$ cat config.mk
export PLATFORM = asap7
export DESIGN_NAME = fnd_scan_ctrl
export DESIGN_NICKNAME = d
export VERILOG_FILES = /design/src/rtl/fnd_pkg.sv /design/src/rtl/fnd_scan_ctrl_hex7seg.sv /design/src/rtl/fnd_scan_ctrl.sv
export SDC_FILE = /design/constraint.sdc
export NUM_CORES = 1
export LEC_CHECK = 0
export BUFFER_PORTS_ARGS = -buffer_cell BUFx3_ASAP7_75t_R
export CAP_MARGIN = 20
export CORE_MARGIN = 1.5
export CORE_UTILIZATION = 35
export CORNER = WC
export CTS_BUF_LIST = BUFx16f_ASAP7_75t_R
export CTS_CLUSTER_SIZE = 20
export DETAILED_ROUTE_END_ITERATION = 8
export GPL_ROUTABILITY_DRIVEN = 1
export PLACE_DENSITY = 0.6
export SLEW_MARGIN = 20
export SYNTH_ARGS = -nofsm -noshare
export SYNTH_HDL_FRONTEND = slang
export SYNTH_SLANG_ARGS = --single-unit
$ cat constraint.sdc
# times in ps, capacitances in fF
create_clock -name clk -period 860 [get_ports clk]
set_input_delay 43 -clock clk [delete_from_list [all_inputs] [get_ports clk]]
set_output_delay 43 -clock clk [all_outputs]
set_load 2 [all_outputs]
$ cat src/rtl/fnd_pkg.sv
// Shared definitions for the FND scan controller: segment constants,
// scan state encoding, the scan state record and timing helpers.
package fnd_pkg;

  // All segments dark (active-low drive).
  localparam logic [6:0] SEG_OFF = 7'h7F;

  // Per-slot phase: dark guard interval, then the digit is driven.
  typedef enum logic {
    BLANK = 1'b0,
    DRIVE = 1'b1
  } scan_state_t;

  // Scan state kept as one record so checkers can bind to a single signal.
  // idx is 3 bits because at most 8 digits are supported.
  typedef struct packed {
    scan_state_t state;
    logic [2:0]  idx;
    logic        pending;
  } scan_dbg_t;

  // Clocks per digit slot.
  function automatic int calc_div(input int clk_hz, input int slot_hz);
    return clk_hz / slot_hz;
  endfunction

  // Width of a counter that counts 0..div-1.
  function automatic int calc_cnt_w(input int div);
    return (div <= 2) ? 1 : $clog2(div);
  endfunction

endpackage

$ cat src/rtl/fnd_scan_ctrl_hex7seg.sv
// Hex nibble to active-low 7-segment pattern, bit order gfedcba.
module hex7seg (
  input  logic [3:0] nib,
  output logic [6:0] seg
);

  // Plain lookup table; b and d are the lower-case glyphs.
  always_comb begin
    seg = 7'h7F;
    case (nib)
      4'h0: seg = 7'h40;
      4'h1: seg = 7'h79;
      4'h2: seg = 7'h24;
      4'h3: seg = 7'h30;
      4'h4: seg = 7'h19;
      4'h5: seg = 7'h12;
      4'h6: seg = 7'h02;
      4'h7: seg = 7'h78;
      4'h8: seg = 7'h00;
      4'h9: seg = 7'h10;
      4'hA: seg = 7'h08;
      4'hB: seg = 7'h03;
      4'hC: seg = 7'h46;
      4'hD: seg = 7'h21;
      4'hE: seg = 7'h06;
      4'hF: seg = 7'h0E;
      default: seg = 7'h7F;
    endcase
  end

endmodule

$ cat src/rtl/fnd_scan_ctrl.sv
// Time-multiplexed scan controller for a common-anode 7-segment display.
// A prescaler emits a one-cycle tick every DIV clocks; each tick starts a
// new digit slot which is dark for BLANK_CYC clocks (anti-ghosting) and
// then drives the selected digit until the next tick.
//
// Load handshake: load=1 on any clock captures value_in/dp_in into a
// pending buffer. The pending buffer is copied to the displayed buffer only
// on the wrap tick (last digit -> digit 0), so a frame never mixes old and
// new data. load_ack pulses for one clock, together with frame_start, when
// the new data becomes active. A load coinciding with the wrap tick is
// committed straight from the inputs. There is no back-pressure: load is
// always accepted and a newer load simply replaces an uncommitted one.
//
// All outputs are registered; they are computed from next-state values so
// that they line up with the state register in the same clock.
// Intended ranges: DIV >= 4, 2 <= DIGITS <= 8, 1 <= BLANK_CYC < DIV.
module fnd_scan_ctrl
  import fnd_pkg::*;
#(
  parameter int CLK_HZ    = 25000000,
  parameter int SLOT_HZ   = 1000,
  parameter int DIGITS    = 4,
  parameter int BLANK_CYC = 250
) (
  input  logic                  clk,
  input  logic                  rst,
  input  logic [4*DIGITS-1:0]   value_in,
  input  logic [DIGITS-1:0]     dp_in,
  input  logic                  load,
  output logic                  load_ack,
  input  logic                  lz_en,
  output logic [DIGITS-1:0]     an,
  output logic [6:0]            seg,
  output logic                  dp,
  output logic                  frame_start
);

  localparam int DIV = calc_div(CLK_HZ, SLOT_HZ);
  localparam int CW  = calc_cnt_w(DIV);
  localparam logic [CW-1:0] LAST_CNT   = CW'(DIV - 1);
  localparam logic [CW-1:0] LAST_BLANK = CW'(BLANK_CYC - 1);
  localparam logic [2:0]    LAST_IDX   = 3'(DIGITS - 1);

  logic [CW-1:0]         pre_cnt, pre_cnt_n;
  logic [CW-1:0]         blank_cnt, blank_cnt_n;
  scan_dbg_t             st, st_n;
  logic [4*DIGITS-1:0]   active_val, active_val_n;
  logic [DIGITS-1:0]     active_dp, active_dp_n;
  logic [4*DIGITS-1:0]   pend_val, pend_val_n;
  logic [DIGITS-1:0]     pend_dp, pend_dp_n;

  logic                  tick, wrap;
  logic                  ack_n;
  logic [DIGITS-1:0]     an_n;
  logic [6:0]            seg_n;
  logic                  dp_n;
  logic [DIGITS-1:0]     zero_from;
  logic                  zero_run;
  logic [3:0]            cur_nib;
  logic                  cur_dp;
  logic                  cur_zero;
  logic                  suppress;
  logic [6:0]            dec_seg;

  assign tick = (pre_cnt == LAST_CNT);
  assign wrap = tick && (st.idx == LAST_IDX);

  // Next prescaler count, slot sequencing and buffer commit.
  always_comb begin
    pre_cnt_n    = tick ? '0 : pre_cnt + 1'b1;
    st_n         = st;
    blank_cnt_n  = blank_cnt;
    active_val_n = active_val;
    active_dp_n  = active_dp;
    pend_val_n   = pend_val;
    pend_dp_n    = pend_dp;
    ack_n        = 1'b0;

    if (tick) begin
      st_n.state  = BLANK;
      st_n.idx    = wrap ? 3'd0 : st.idx + 3'd1;
      blank_cnt_n = '0;
    end else if (st.state == BLANK) begin
      if (blank_cnt == LAST_BLANK) begin
        st_n.state = DRIVE;
      end else begin
        blank_cnt_n = blank_cnt + 1'b1;
      end
    end

    if (wrap) begin
      if (load) begin
        active_val_n = value_in;
        active_dp_n  = dp_in;
        st_n.pending = 1'b0;
        ack_n        = 1'b1;
      end else if (st.pending) begin
        active_val_n = pend_val;
        active_dp_n  = pend_dp;
        st_n.pending = 1'b0;
        ack_n        = 1'b1;
      end
    end else if (load) begin
      pend_val_n   = value_in;
      pend_dp_n    = dp_in;
      st_n.pending = 1'b1;
    end
  end

  // Select the digit to show next and work out leading-zero suppression:
  // zero_from[i] is set when nibbles i..DIGITS-1 are all zero.
  always_comb begin
    zero_run = 1'b1;
    zero_from = '0;
    for (int i = DIGITS - 1; i >= 0; i--) begin
      zero_run     = zero_run && (active_val_n[4*i +: 4] == 4'h0);
      zero_from[i] = zero_run;
    end

    cur_nib  = 4'h0;
    cur_dp   = 1'b0;
    cur_zero = 1'b0;
    for (int i = 0; i < DIGITS; i++) begin
      if (st_n.idx == 3'(i)) begin
        cur_nib  = active_val_n[4*i +: 4];
        cur_dp   = active_dp_n[i];
        cur_zero = zero_from[i];
      end
    end
    suppress = lz_en && (st_n.idx != 3'd0) && cur_zero;
  end

  hex7seg u_dec (
    .nib (cur_nib),
    .seg (dec_seg)
  );

  // Pin values for the next clock: dark in BLANK, one anode low in DRIVE.
  always_comb begin
    for (int i = 0; i < DIGITS; i++) begin
      an_n[i] = !((st_n.state == DRIVE) && (st_n.idx == 3'(i)));
    end
    if (st_n.state == DRIVE) begin
      seg_n = suppress ? SEG_OFF : dec_seg;
      dp_n  = ~cur_dp;
    end else begin
      seg_n = SEG_OFF;
      dp_n  = 1'b1;
    end
  end

  // State, buffers and registered outputs.
  always_ff @(posedge clk) begin
    if (rst) begin
      pre_cnt     <= '0;
      blank_cnt   <= '0;
      st          <= '{state: BLANK, idx: 3'd0, pending: 1'b0};
      active_val  <= '0;
      active_dp   <= '0;
      pend_val    <= '0;
      pend_dp     <= '0;
      an          <= '1;
      seg         <= SEG_OFF;
      dp          <= 1'b1;
      load_ack    <= 1'b0;
      frame_start <= 1'b0;
    end else begin
      pre_cnt     <= pre_cnt_n;
      blank_cnt   <= blank_cnt_n;
      st          <= st_n;
      active_val  <= active_val_n;
      active_dp   <= active_dp_n;
      pend_val    <= pend_val_n;
      pend_dp     <= pend_dp_n;
      an          <= an_n;
      seg         <= seg_n;
      dp          <= dp_n;
      load_ack    <= ack_n;
      frame_start <= wrap;
    end
  end

endmodule

# Yosys cells after proc, flatten, opt, wreduce, memory -nomap -nowiden
# Memories as Yosys holds them, arrays and structs flattened. A register that Yosys moved wholly into a read port is not among the register bits.
# Index checks and enable logic that the tools add are counted.
# totals
reg_bits,82
latchBits,0
mem_bits_rw,0
romBits,112
inputBits,24
n_memories,1
# classes
addsub,3
multipliers,0
n_div,0
magnitude_cmp,0
n_eq_ne,6
n_shift,0
mux,25
bitwise,5
reduce_logical,27
# memory_table
name,depth,word_bits,read_ports,rd_clocked_by_memory_dff,write_ports,line,rtl
(name not given),16,7,1,1,0,fnd_scan_ctrl_hex7seg.sv:10,case (nib)
# ops
operator,n
$mux W16,3
$add A15 B1 Y15 const B,2
$mux W4,7
$logic_not A4 Y1,4
$eq A15 B15 Y1 const B,1
$eq A15 B8 Y1 const B,1
$mux W1,13
$logic_and A1 B1 Y1,10
$eq A3 B2 Y1 const B,3
$reduce_or A2 Y1,4
$mux W3,2
$not A1 Y1,5
$logic_not A1 Y1,4
$reduce_and A2 Y1,2
$add A3 B1 Y3 const B,1
$eq A3 B1 Y1 const B,1
$logic_not A3 Y1,1
$reduce_bool A3 Y1,1
$reduce_or A3 Y1,1

# Depth between registers and ports, before layout
# Gate-level depths: netlist of run 1.
# depth
depth_word,13
mapped_depth,13
mapped_depth_nobuf,9

# Cells and area by module
# A second synthesis of run 1 with hierarchy kept.
# hier_totals
cells_unflattened,492
hier_area_um2,63.583
# by_module_without_submodules
module,instances,cells_per_inst,area_per_inst_um2,seq_area_each_um2
fnd_scan_ctrl,1,461,60.580,25.952
hex7seg,1,31,3.003,0.000

# Worst setup path before layout of run 1
# OpenSTA, ideal clock, no wires.
# synth_path
kind,register to register
startpoint,reg pre_cnt[0]
endpoint,reg seg[0]
t_arrival_ps,682.7
path_slack_ps,166.4
path_stages_with_launch,14
synth_period_minus_slack_ps,693.6
path_cell_list,DFFHQNx1 OR3x1 OR5x1 BUFx3 BUFx3 OR3x1 BUFx3 AOI22x1 AO21x1 AND4x1 BUFx2 NOR2x1 AND2x2 OR4x1
# synth_between
elab_chain_cells,13
elab_cells_between_ends,30
# synth_lines
item,line,rtl
start: declaration,fnd_scan_ctrl.sv:44,"logic [CW-1:0] pre_cnt, pre_cnt_n;"
start signal: assignment,fnd_scan_ctrl.sv:168,pre_cnt <= pre_cnt_n;
$eq A15 B15 Y1 (*),fnd_scan_ctrl.sv:65,assign tick = (pre_cnt == LAST_CNT);
$logic_and A1 B1 Y1,fnd_scan_ctrl.sv:66,assign wrap = tick && (st.idx == LAST_IDX);
$mux W16,fnd_scan_ctrl.sv:91,if (wrap) begin
$logic_not A4 Y1,fnd_scan_ctrl.sv:116,zero_run = zero_run && (active_val_n[4*i +: 4] == 4'h0);
$logic_and A1 B1 Y1 (3 in a row),fnd_scan_ctrl.sv:116,
$mux W1 (4 in a row),fnd_scan_ctrl.sv:124,if (st_n.idx == 3'(i)) begin
$logic_and A1 B1 Y1,fnd_scan_ctrl.sv:130,suppress = lz_en && (st_n.idx != 3'd0) && cur_zero;
$reduce_or A3 Y1 (no source line),-,
end: declaration,fnd_scan_ctrl.sv:33,"output logic [6:0] seg,"
# Every way passes the cells marked *; elsewhere a longest branch is shown, timed or not.
# A chain may end at the register's enable or synchronous reset.

# Final worst setup path of run 1
# layout_path
startpoint,reg pre_cnt[0]
endpoint,reg seg[6]
# Same word-level chain as after synthesis.

==> impl_metrics.prom, run 1 <==
# TYPE chip_impl_metric gauge
chip_impl_metric{name="worst_path_largest_cell_delay",unit="ps"} 123
chip_impl_metric{name="period_share",unit="%"} 89.9
chip_impl_metric{name="cap_violations",unit=""} 0
chip_impl_metric{name="placement_rows",unit=""} 52
chip_impl_metric{name="synth-warning-count",unit=""} 1
chip_impl_metric{name="gp_congestion",unit=""} 0.550
chip_impl_metric{name="detailroute.via_count",unit=""} 4789
chip_impl_metric{name="nFillCells",unit=""} 931
chip_impl_metric{name="critical_path.n_buffers_inverters",unit=""} 1
chip_impl_metric{name="holdWs",unit="ps"} 18.6
chip_impl_metric{name="antenna_cells_inserted",unit=""} 0
chip_impl_metric{name="r2r_cells",unit=""} 10
chip_impl_metric{name="compound_gate_fraction_of_synth_area",unit="%"} 21.5
chip_impl_info{name="whs_endpoint",value="active_val[2]"} 1
chip_impl_metric{name="crit_required",unit="ps"} 916
chip_impl_metric{name="tightest_slew",unit="ps"} 179
chip_impl_metric{name="clock_skew",unit="ps"} 7.37
chip_impl_metric{name="timing.final.ws_setup",unit="ps"} 86.5
chip_impl_metric{name="grt_use_m4",unit="%"} 1.63
chip_impl_info{name="top_post_synthesis_cells_by_count",value="DFFHQNx1, INVx1, NAND2x1"} 1
chip_impl_metric{name="fp.dieW",unit="um"} 17.2
chip_impl_info{name="critical_path.top_delay_family",value="simple AND/OR/NAND/NOR gates"} 1
chip_impl_metric{name="place_inst",unit=""} 647
chip_impl_metric{name="numClockSinks",unit=""} 89
chip_impl_metric{name="post-route-drc-count",unit=""} 0
chip_impl_metric{name="report.final.setup_viol",unit=""} 0
chip_impl_info{name="r2r-end",value="seg[6]"} 1
chip_impl_metric{name="multiInputGateArea",unit="um2"} 38.6
chip_impl_metric{name="cts.clk_slew.worst_paths",unit="ps"} 18
chip_impl_info{name="ws_path_type",value="register to register"} 1
chip_impl_metric{name="hpwlAfterDp",unit="um"} 1030
chip_impl_metric{name="finalWorstPathRequiredPeriod",unit="ps"} 773
chip_impl_metric{name="grt_max_degree",unit=""} 39
chip_impl_metric{name="post_synth_and_or_nand_nor_area_fraction",unit="%"} 30.7
chip_impl_metric{name="cts_buffers",unit=""} 9
chip_impl_info{name="synthDominantAreaCellType",value="DFFHQNx1"} 1
chip_impl_metric{name="timing.critical_path.arrival",unit="ps"} 829
chip_impl_metric{name="grt_use_total",unit="%"} 5.64
chip_impl_metric{name="final_antenna_net_count",unit=""} 0
chip_impl_info{name="critPathLaunchType",value="register"} 1
chip_impl_metric{name="ys_async_sr_fraction",unit="%"} 0
chip_impl_metric{name="fraction_of_final_layout_cells_sized_beyond_drive_strength_1",unit="%"} 34.2
chip_impl_metric{name="critical_path_peak_fanout",unit=""} 14
chip_impl_metric{name="core-area",unit="um2"} 199
chip_impl_metric{name="sequential_element_share_of_the_synthesized_area",unit="%"} 36.5
chip_impl_info{name="cts.root.buffer_cell",value="BUFx16f"} 1
chip_impl_metric{name="whs_path_depth",unit=""} 3
chip_impl_metric{name="reg2reg_slack",unit="ps"} 87
chip_impl_metric{name="maxClockFrequency",unit="GHz"} 1.29
chip_impl_info{name="synth_comb_area_leader",value="simple AND/OR/NAND/NOR gates"} 1
chip_impl_metric{name="postCtsSetupRepairBufs",unit=""} 0
chip_impl_metric{name="synth_xor_area_share",unit="%"} 2.03
chip_impl_info{name="crit_path_top_delay_cell",value="OR5x1"} 1
chip_impl_info{name="cts_tree",value="done"} 1
chip_impl_metric{name="pin_count",unit=""} 38
chip_impl_metric{name="layout.area.seq",unit="um2"} 26.0
chip_impl_metric{name="number_of_pins_with_negative_max_slew_slack_in_the_final_report",unit=""} 0
chip_impl_info{name="yosys_most_used_dff",value="DFFHQNx1"} 1
chip_impl_metric{name="synth_cell_type_count",unit=""} 34
chip_impl_metric{name="place.port_buffers",unit=""} 37
chip_impl_metric{name="finalNetCount",unit=""} 578
chip_impl_metric{name="place_ws",unit="ps"} 97.6
chip_impl_metric{name="grt_use_m2",unit="%"} 14.1
chip_impl_metric{name="synth_top_cell_area_share",unit="%"} 36.5
chip_impl_info{name="grt_setup_unrepaired",value="false"} 1
chip_impl_metric{name="area_delta_synth_final",unit="%"} 9.90
chip_impl_metric{name="synth.cell_area",unit="um2"} 71.0
chip_impl_metric{name="postSynthCellCount",unit=""} 547
chip_impl_metric{name="synth_net_count",unit=""} 571
chip_impl_info{name="r2r-start",value="pre_cnt[0]"} 1
chip_impl_metric{name="grt.overflow.total",unit=""} 0
chip_impl_metric{name="timing.setup.tns",unit="ps"} 0
chip_impl_metric{name="ctsResizeCount",unit=""} 0
chip_impl_info{name="timing.hold.worst.class",value="primary input to register"} 1
chip_impl_metric{name="drt-pass1-iter-count",unit=""} 4
chip_impl_metric{name="htreeDepth",unit=""} 3
chip_impl_metric{name="drt_iter0_drc",unit=""} 133
chip_impl_metric{name="grt_first_pass_wirelength",unit="um"} 2210
chip_impl_info{name="cp_cell_sequence",value="OR3x1, OR5x1, BUFx3, OR5x1, OA211x2, AND5x1, OA211x2, OR3x1, AO21x1, OR4x1"} 1
chip_impl_metric{name="cts_max_path_buffers",unit=""} 2
chip_impl_metric{name="vdd_ir_drop_max",unit="V"} 0.000969
chip_impl_metric{name="synth.ff_latch_count",unit=""} 89
chip_impl_metric{name="clk_latency",unit="ps"} 69
chip_impl_info{name="post-synth-top-count-cell",value="DFFHQNx1"} 1
chip_impl_metric{name="power.static_leakage",unit="nW"} 977
chip_impl_metric{name="holdBufCountCts",unit=""} 0
chip_impl_metric{name="wire_per_inst",unit="um"} 2.08
chip_impl_metric{name="power_per_standard_cell_area",unit="mW/mm2"} 2740
chip_impl_metric{name="finalNonFillerCells",unit=""} 662
chip_impl_info{name="ys_top_cells_by_area",value="DFFHQNx1, NAND2x1, OA211x2"} 1
chip_impl_metric{name="chipHeight",unit="um"} 17.2
chip_impl_metric{name="die_area",unit="um2"} 297
chip_impl_metric{name="grt_pass1_vias",unit=""} 4357
chip_impl_info{name="global_route.peak_usage_layer",value="M2"} 1
chip_impl_info{name="cp-end-kind",value="register"} 1
chip_impl_metric{name="synth.avg_cell_area",unit="um2"} 0.130
chip_impl_metric{name="area_share_of_fa_ha_maj_cells_after_synthesis",unit="%"} 0.185
chip_impl_metric{name="vias_per_cell",unit=""} 7.23
chip_impl_metric{name="grt.m3_usage",unit="%"} 10.1
chip_impl_metric{name="drt-total-wl",unit="um"} 1380
chip_impl_info{name="min-delay-start",value="value_in[2]"} 1
chip_impl_info{name="run_status",value="complete, no violations"} 1
chip_impl_metric{name="hold_violations",unit=""} 0
chip_impl_metric{name="relative_max_transition_margin",unit="%"} 43.9
chip_impl_metric{name="initial_util",unit="%"} 35.6
-- where the power goes --
group | internal, mW | leakage, nW | switching, mW | total [mW]
clock | 0.0591 | 72.6 | 0.0409 | 0.100
sequential | 0.0994 | 242 | 0.00193 | 0.102
combinational | 0.00574 | 662 | 0.00585 | 0.0122
total | 0.164 | 977 | 0.0487 | 0.214
-- flip-flops by register name, summed over array words and instances, names as in the netlist --
name	count
active_val	16
pend_val	16
blank_cnt	15
pre_cnt	15
seg	7
st	5
active_dp	4
an	4
pend_dp	4
dp	1
frame_start	1
load_ack	1
-- layout make-up --
class	count	share of cell area, %
clock inverter	6	0.971
timing repair buffer	49	5.60
multi-input combinational	350	49.5
sequential	89	33.3
inverter	55	3.08
clock buffer	9	3.70
tap	104	3.89
-- layout by cell type (no fill, tap or decap), types with 5 or more instances in the layout --
master     n
DFFHQNx1  89
OA211x2   30
AO31x2    11
OA31x2    11
BUFx2      6
AOI22x1    6
OR4x1     11
OR3x1     20
OR2x2     30
XNOR2x2    5
AND2x2    22
AO21x1    17
NOR2x1    30
BUFx16f    9
AO22x1     8
AND3x1    35
BUFx3     39
NAND2x1   47
INVx1     55
OR5x1     25
AND4x1     7
-- layer usage --
| metal | share of wire (%) | wire length, um |
|---|---|---|
| M7 | 0 | 0 |
| M6 | 0 | 0 |
| M5 | 2.6 | 36 |
| M4 | 6.8 | 93 |
| M3 | 45 | 617 |
| M2 | 46 | 629 |
-- worst max path at each step --
stage | from | end | slack, ps | cells past startpoint
6_report | pre_cnt[0] | seg[6] | 87 | 10
5_1_grt | pre_cnt[0] | seg[6] | 69 | 10
4_1_cts | pre_cnt[0] | seg[6] | 86 | 10
3_5_place_dp | pre_cnt[0] | seg[6] | 98 | 10
3_3_place_gp | pre_cnt[0] | seg[0] | 111 | 10
2_1_floorplan | pre_cnt[0] | seg[0] | 166 | 13
-- through the flow --
stage | power (mW) | area, um2 | utilization (%)
final | 0.214 | 78.0 | 39.1
after global routing | 0.219 | 78.0 | 39.1
after CTS | 0.215 | 78.0 | 39.1
after detailed placement | 0.116 | 74.4 | 37.3
after global placement | 0.116 | 73.9 | 37.1
after floorplan | 0.114 | 71.0 | -
-- tightest hold or removal path, delay by kind of cell --
kind            cells  cell delay [ps]
buf+inv             1               23
compound gates      2               35
-- cells by family (layout without fill, tap and decap cells) --
| kind of cell | Yosys count | after routing |
|---|---|---|
| flops | 89 | 89 |
| fa+ha+maj | 1 | 1 |
| xor+xnor | 9 | 9 |
| buf+inv | 108 | 119 |
| simple gates | 234 | 234 |
| compound gates | 106 | 106 |
(Power assumes the default switching activity.)
==> run 2, diff against run 1 <==
--- a/config.mk
+++ b/config.mk
@@ -8,13 +8,13 @@
 export BUFFER_PORTS_ARGS = -buffer_cell BUFx3_ASAP7_75t_R
 export CAP_MARGIN = 20
 export CORE_MARGIN = 1.5
-export CORE_UTILIZATION = 35
+export CORE_UTILIZATION = 61
 export CORNER = WC
 export CTS_BUF_LIST = BUFx16f_ASAP7_75t_R
 export CTS_CLUSTER_SIZE = 20
 export DETAILED_ROUTE_END_ITERATION = 8
 export GPL_ROUTABILITY_DRIVEN = 1
-export PLACE_DENSITY = 0.6
+export PLACE_DENSITY = 0.89
 export SLEW_MARGIN = 20
 export SYNTH_ARGS = -nofsm -noshare
 export SYNTH_HDL_FRONTEND = slang
==> run 2 against run 1 <==
Flip-flop and latch count is the same. Global-route usage increased by 2.8 points. First-iteration DRC count is 32% higher. Setup slack lost 21 ps. Design area decreased by 1.1%. Routed wire length is 5.3% lower. Clock power about the same. Non-clock buffer count is 1 higher. Clock skew is 1.7 ps lower. Sequential share of layout area grew 0.38 points. Combinational power is essentially flat.
==> impl_metrics.prom, run 2 (synthesized netlist as in run 1, its figures left out) <==
# TYPE chip_impl_metric gauge
chip_impl_info{name="run_status",value="complete, no violations"} 1
chip_impl_metric{name="numClockSinks",unit=""} 89
chip_impl_info{name="cp-end-kind",value="register"} 1
chip_impl_metric{name="antenna_cells_inserted",unit=""} 0
chip_impl_info{name="timing.hold.worst.class",value="primary input to register"} 1
chip_impl_metric{name="cts_max_path_buffers",unit=""} 2
chip_impl_metric{name="hold_violations",unit=""} 0
chip_impl_metric{name="power.static_leakage",unit="nW"} 978
chip_impl_metric{name="vias_per_cell",unit=""} 7.72
chip_impl_metric{name="worst_path_largest_cell_delay",unit="ps"} 146
chip_impl_metric{name="critical_path.n_buffers_inverters",unit=""} 1
chip_impl_metric{name="report.final.setup_viol",unit=""} 0
chip_impl_metric{name="timing.critical_path.arrival",unit="ps"} 851
chip_impl_metric{name="power_switching_share",unit="%"} 22.6
chip_impl_info{name="ws_path_type",value="register to register"} 1
chip_impl_metric{name="tightest_slew",unit="ps"} 191
chip_impl_metric{name="hpwlAfterDp",unit="um"} 964
chip_impl_info{name="layout.cells.most_common_list",value="DFFHQNx1, INVx1, NAND2x1, BUFx3, AND3x1"} 1
chip_impl_metric{name="vdd_ir_drop_max",unit="V"} 0.00190
chip_impl_metric{name="intPower",unit="uW"} 164
chip_impl_metric{name="clk_latency",unit="ps"} 67
chip_impl_info{name="cts.root.buffer_cell",value="BUFx16f"} 1
chip_impl_metric{name="placement_rows",unit=""} 39
chip_impl_metric{name="cts_buffers",unit=""} 9
chip_impl_metric{name="area_delta_synth_final",unit="%"} 8.64
chip_impl_metric{name="number_of_pins_with_negative_max_slew_slack_in_the_final_report",unit=""} 0
chip_impl_info{name="largestRegisters",value="active_val x16, pend_val x16"} 1
chip_impl_metric{name="reg2reg_slack",unit="ps"} 66
chip_impl_metric{name="drt_iter0_drc",unit=""} 176
chip_impl_metric{name="grt_max_degree",unit=""} 41
chip_impl_metric{name="ctsResizeCount",unit=""} 0
chip_impl_metric{name="relative_max_transition_margin",unit="%"} 40.2
chip_impl_metric{name="post-route-drc-count",unit=""} 0
chip_impl_metric{name="power_per_standard_cell_area",unit="mW/mm2"} 2770
chip_impl_info{name="mostFrequentLayoutCell",value="DFFHQNx1"} 1
chip_impl_metric{name="pin_count",unit=""} 38
chip_impl_metric{name="maxClockFrequency",unit="GHz"} 1.26
chip_impl_metric{name="holdBufCountCts",unit=""} 0
chip_impl_metric{name="chipHeight",unit="um"} 13.8
chip_impl_metric{name="crit_required",unit="ps"} 916
chip_impl_metric{name="core-area",unit="um2"} 113
chip_impl_metric{name="place_inst",unit=""} 620
chip_impl_metric{name="grt.overflow.total",unit=""} 0
chip_impl_metric{name="cap_violations",unit=""} 0
chip_impl_metric{name="place.port_buffers",unit=""} 37
chip_impl_metric{name="drt-total-wl",unit="um"} 1300
chip_impl_metric{name="finalWorstPathRequiredPeriod",unit="ps"} 794
chip_impl_metric{name="die_area",unit="um2"} 190
chip_impl_metric{name="clock_skew",unit="ps"} 5.65
chip_impl_metric{name="wire_per_inst",unit="um"} 2.04
chip_impl_metric{name="grt_first_pass_wirelength",unit="um"} 2170
chip_impl_metric{name="p_clk_share",unit="%"} 46.6
chip_impl_metric{name="holdWs",unit="ps"} 19.9
chip_impl_metric{name="grt_pass1_vias",unit=""} 4563
chip_impl_metric{name="initial_util",unit="%"} 62.8
chip_impl_info{name="crit_path_top_delay_cell",value="OR5x1"} 1
chip_impl_info{name="cts_tree",value="done"} 1
chip_impl_metric{name="finalNetCount",unit=""} 579
chip_impl_metric{name="fraction_of_final_layout_cells_sized_beyond_drive_strength_1",unit="%"} 34.5
chip_impl_metric{name="timing.setup.tns",unit="ps"} 0
chip_impl_info{name="critPathLaunchType",value="register"} 1
chip_impl_info{name="grt_setup_unrepaired",value="false"} 1
chip_impl_metric{name="detailroute.via_count",unit=""} 4924
chip_impl_metric{name="gp_congestion",unit=""} 0.570
chip_impl_metric{name="finalNonFillerCells",unit=""} 638
chip_impl_metric{name="power_frac_comb",unit="%"} 5.7
chip_impl_metric{name="drt-pass1-iter-count",unit=""} 4
chip_impl_info{name="cp_cell_sequence",value="OR3x1, OR5x1, BUFx2, OR5x1, OA211x2, AND5x1, OA211x2, OR3x1, AO21x1, OR4x1"} 1
chip_impl_metric{name="switching_power",unit="uW"} 48.1
chip_impl_metric{name="cts.clk_slew.worst_paths",unit="ps"} 17
chip_impl_metric{name="fp.dieW",unit="um"} 13.8
chip_impl_metric{name="critical_path_peak_fanout",unit=""} 17
chip_impl_info{name="critical_path.top_delay_family",value="simple AND/OR/NAND/NOR gates"} 1
chip_impl_metric{name="period_share",unit="%"} 92.3
chip_impl_metric{name="htreeDepth",unit=""} 3
chip_impl_metric{name="power.share.sequential",unit="%"} 47.6
chip_impl_metric{name="postCtsSetupRepairBufs",unit=""} 0
chip_impl_metric{name="final_antenna_net_count",unit=""} 0
chip_impl_metric{name="grt_use_total",unit="%"} 8.43
[run 2: worst paths after layout]
kind	startpoint	end	cells past startpoint
setup / recovery	pre_cnt[0]	seg[0]	10
hold / removal	value_in[2]	active_val[2]	3
setup reg to reg	pre_cnt[0]	seg[0]	10
hold reg to reg	blank_cnt[6]	blank_cnt[6]	2
[run 2: worst reg2reg max path, delay by kind of cell, from the launching register on]
| family | cells | stage delay [ps] |
|---|---|---|
| AOI/OAI and AO/OA | 3 | 161 |
| DFF | 1 | 105 |
| buffers and inverters | 1 | 81 |
| and+or+nand+nor | 6 | 438 |
[run 2: metal layers]
layer / track usage [%] / wire length [um]
M2: 20.0 / 506
M3: 16.5 / 637
M4: 2.69 / 137
M5: 1.81 / 22
M6: 0 / 0
M7: 0 / 0
[run 2: power by group through the flow]
| stage | Clock (mW) | Combinational, mW | Sequential (mW) |
|---|---|---|---|
| final | 0.0995 | 0.0123 | 0.102 |
| after global routing | 0.103 | 0.0128 | 0.102 |
| after global placement | 0 | 0.0115 | 0.104 |
| after detailed placement | 0 | 0.0119 | 0.104 |
| after CTS | 0.0999 | 0.0120 | 0.102 |
| after floorplan | 0 | 0.0105 | 0.104 |
[run 2: stage by stage]
step / power, mW / setup slack, ps / utilization [%] / area [um2]
2_1_floorplan: 0.114 / 166 / - / 71.0
3_5_place_dp: 0.116 / 80.0 / 64.9 / 73.5
6_report: 0.213 / 65.8 / 68.2 / 77.2
4_1_cts: 0.214 / 72.6 / 68.0 / 77.0
5_1_grt: 0.218 / 40.9 / 68.2 / 77.2
3_3_place_gp: 0.115 / 92.9 / 64.7 / 73.2
[run 2: layout make-up]
cell class	count	area (um2)
Inverter	55	2.41
Clock buffer	9	2.89
Clock inverter	7	0.583
Fill cell	518	36.0
Timing Repair Buffer	50	4.42
Tap cell	78	2.27
Multi-Input combinational cell	350	38.6
Sequential cell	89	26.0
==> run 3, diff against run 2 <==
--- a/config.mk
+++ b/config.mk
@@ -8,13 +8,13 @@
 export BUFFER_PORTS_ARGS = -buffer_cell BUFx3_ASAP7_75t_R
 export CAP_MARGIN = 20
 export CORE_MARGIN = 1.5
-export CORE_UTILIZATION = 61
+export CORE_UTILIZATION = 45
 export CORNER = WC
 export CTS_BUF_LIST = BUFx16f_ASAP7_75t_R
 export CTS_CLUSTER_SIZE = 20
 export DETAILED_ROUTE_END_ITERATION = 8
 export GPL_ROUTABILITY_DRIVEN = 1
-export PLACE_DENSITY = 0.89
+export PLACE_DENSITY = 0.71
 export SLEW_MARGIN = 20
 export SYNTH_ARGS = -nofsm -noshare
 export SYNTH_HDL_FRONTEND = slang
==> run 3 against run 2 <==
Critical path depth did not move. Maximum frequency is 3.9% higher. Design area grew 1.6%. Global-route usage decreased by 1.9 points. Sequential power about the same. Routed wire length rose by 0.84%. Core utilization fell by 18 points. Clock power rose by 5%. Flip-flop and latch count unchanged. Hold slack worse by 1.2 ps. Largest cell class unchanged.
==> impl_metrics.prom, run 3 (synthesized netlist as in run 1, its figures left out) <==
# TYPE chip_impl_metric gauge
chip_impl_metric{name="wire_per_inst",unit="um"} 2.01
chip_impl_metric{name="core-area",unit="um2"} 156
chip_impl_metric{name="place_ws",unit="ps"} 111
chip_impl_info{name="run_status",value="complete, no violations"} 1
chip_impl_metric{name="crit_required",unit="ps"} 917
chip_impl_metric{name="maxClockFrequency",unit="GHz"} 1.31
chip_impl_metric{name="cts_buffers",unit=""} 9
chip_impl_metric{name="finalWorstPathRequiredPeriod",unit="ps"} 765
chip_impl_metric{name="ctsResizeCount",unit=""} 0
chip_impl_metric{name="clock_skew",unit="ps"} 6.09
chip_impl_metric{name="grt_max_degree",unit=""} 41
chip_impl_metric{name="number_of_pins_with_negative_max_slew_slack_in_the_final_report",unit=""} 0
chip_impl_metric{name="antenna_cells_inserted",unit=""} 0
chip_impl_metric{name="tightest_slew",unit="ps"} 180
chip_impl_metric{name="gp_congestion",unit=""} 0.572
chip_impl_info{name="cts_tree",value="done"} 1
chip_impl_metric{name="drt-total-wl",unit="um"} 1320
chip_impl_metric{name="period_share",unit="%"} 88.9
chip_impl_metric{name="holdBufCountCts",unit=""} 0
chip_impl_metric{name="chipHeight",unit="um"} 15.6
chip_impl_metric{name="postCtsSetupRepairBufs",unit=""} 0
chip_impl_metric{name="grt_use_total",unit="%"} 6.55
chip_impl_metric{name="detailroute.via_count",unit=""} 4819
chip_impl_metric{name="grt_first_pass_wirelength",unit="um"} 2100
chip_impl_metric{name="htreeDepth",unit=""} 3
chip_impl_metric{name="fraction_of_final_layout_cells_sized_beyond_drive_strength_1",unit="%"} 34.6
chip_impl_metric{name="timing.setup.tns",unit="ps"} 0
chip_impl_info{name="mostFrequentLayoutCell",value="DFFHQNx1"} 1
chip_impl_metric{name="drt-pass1-iter-count",unit=""} 4
chip_impl_metric{name="vias_per_cell",unit=""} 7.38
chip_impl_metric{name="numClockSinks",unit=""} 89
chip_impl_metric{name="hold_violations",unit=""} 0
chip_impl_metric{name="power.static_leakage",unit="nW"} 984
chip_impl_metric{name="area_delta_synth_final",unit="%"} 10.4
chip_impl_metric{name="grt.overflow.total",unit=""} 0
chip_impl_metric{name="pin_count",unit=""} 38
chip_impl_info{name="largestRegisters",value="active_val x16, pend_val x16"} 1
chip_impl_metric{name="vdd_ir_drop_max",unit="V"} 0.00140
chip_impl_metric{name="finalNetCount",unit=""} 580
chip_impl_info{name="cp-end-kind",value="register"} 1
chip_impl_metric{name="cts_max_path_buffers",unit=""} 2
chip_impl_info{name="critPathLaunchType",value="register"} 1
chip_impl_metric{name="hpwlAfterDp",unit="um"} 981
chip_impl_info{name="timing.hold.worst.class",value="primary input to register"} 1
chip_impl_metric{name="initial_util",unit="%"} 45.6
chip_impl_metric{name="p_total",unit="uW"} 218
chip_impl_metric{name="relative_max_transition_margin",unit="%"} 43.7
chip_impl_info{name="grt_setup_unrepaired",value="false"} 1
chip_impl_info{name="cts.root.buffer_cell",value="BUFx16f"} 1
chip_impl_metric{name="post-route-drc-count",unit=""} 0
chip_impl_metric{name="final_antenna_net_count",unit=""} 0
chip_impl_metric{name="placement_rows",unit=""} 46
chip_impl_metric{name="critical_path_peak_fanout",unit=""} 13
chip_impl_info{name="layout.cells.most_common_list",value="DFFHQNx1, INVx1, NAND2x1, BUFx3, AND3x1"} 1
chip_impl_metric{name="grt_pass1_vias",unit=""} 4309
chip_impl_info{name="ws_path_type",value="register to register"} 1
chip_impl_metric{name="report.final.setup_viol",unit=""} 0
chip_impl_metric{name="die_area",unit="um2"} 242
chip_impl_metric{name="cts.clk_slew.worst_paths",unit="ps"} 19
chip_impl_metric{name="fp.dieW",unit="um"} 15.6
chip_impl_metric{name="timing.critical_path.arrival",unit="ps"} 821
chip_impl_metric{name="place.port_buffers",unit=""} 37
chip_impl_metric{name="cap_violations",unit=""} 0
chip_impl_metric{name="drt_iter0_drc",unit=""} 139
chip_impl_metric{name="power_per_standard_cell_area",unit="mW/mm2"} 2770
chip_impl_metric{name="timing.final.ws_setup",unit="ps"} 95.5
chip_impl_metric{name="clk_latency",unit="ps"} 68
run 3: where the power goes:
group          total, mW  switching [mW]  internal, mW
Sequential         0.101         0.00189        0.0993
Clock              0.104          0.0433        0.0605
Combinational     0.0123         0.00581       0.00578
Total              0.218          0.0510         0.166
run 3: layer usage:
| layer | global-route usage [%] | vias to the layer above | wire [um] |
|---|---|---|---|
| M2 | 16.1 | 2608 | 559 |
| M5 | 2.12 | 0 | 35 |
| M7 | 0 | - | 0 |
| M4 | 1.93 | 29 | 112 |
| M6 | 0 | 0 | 0 |
| M3 | 11.9 | 247 | 607 |
| M1 | - | 1935 | - |
run 3: path summary, 6_finish.rpt:
path	start	depth (start not counted)	endpoint	slack, ps
worst max-delay path	pre_cnt[0]	10	seg[0]	95
worst min-delay path	value_in[2]	3	active_val[2]	19
worst max register to register	pre_cnt[0]	10	seg[0]	95
worst min register to register	blank_cnt[6]	2	blank_cnt[6]	100
run 3: final cells by class:
type                            instances  area (um2)
Clock buffer                            9        2.89
Clock inverter                          7        1.33
Fill cell                             757        77.2
Inverter                               55        2.41
Multi-Input combinational cell        350        38.6
Sequential cell                        89        26.0
Tap cell                               92        2.68
Timing Repair Buffer                   51        4.53
run 3: metrics by stage:
stage                     util [%]  std cells  instance area [um2]  hold WS (ps)
after floorplan                  -        547                 71.0          58.8
after global placement        47.3        633                 73.7          89.3
after detailed placement      47.5        635                 73.9          90.0
after CTS                     50.2        651                 78.2          16.6
after global routing          50.4        653                 78.4          16.7
final                         50.4        653                 78.4          18.7
run 3: worst max-delay path, stage by stage (launching register included):
cell	delay, ps
DFFHQNx1	105
OR3x1	71
OR5x1	127
BUFx2	66
OR5x1	80
AO21x1	46
AO21x1	42
AND4x1	56
AND2x2	48
AO32x1	49
OR4x1	60
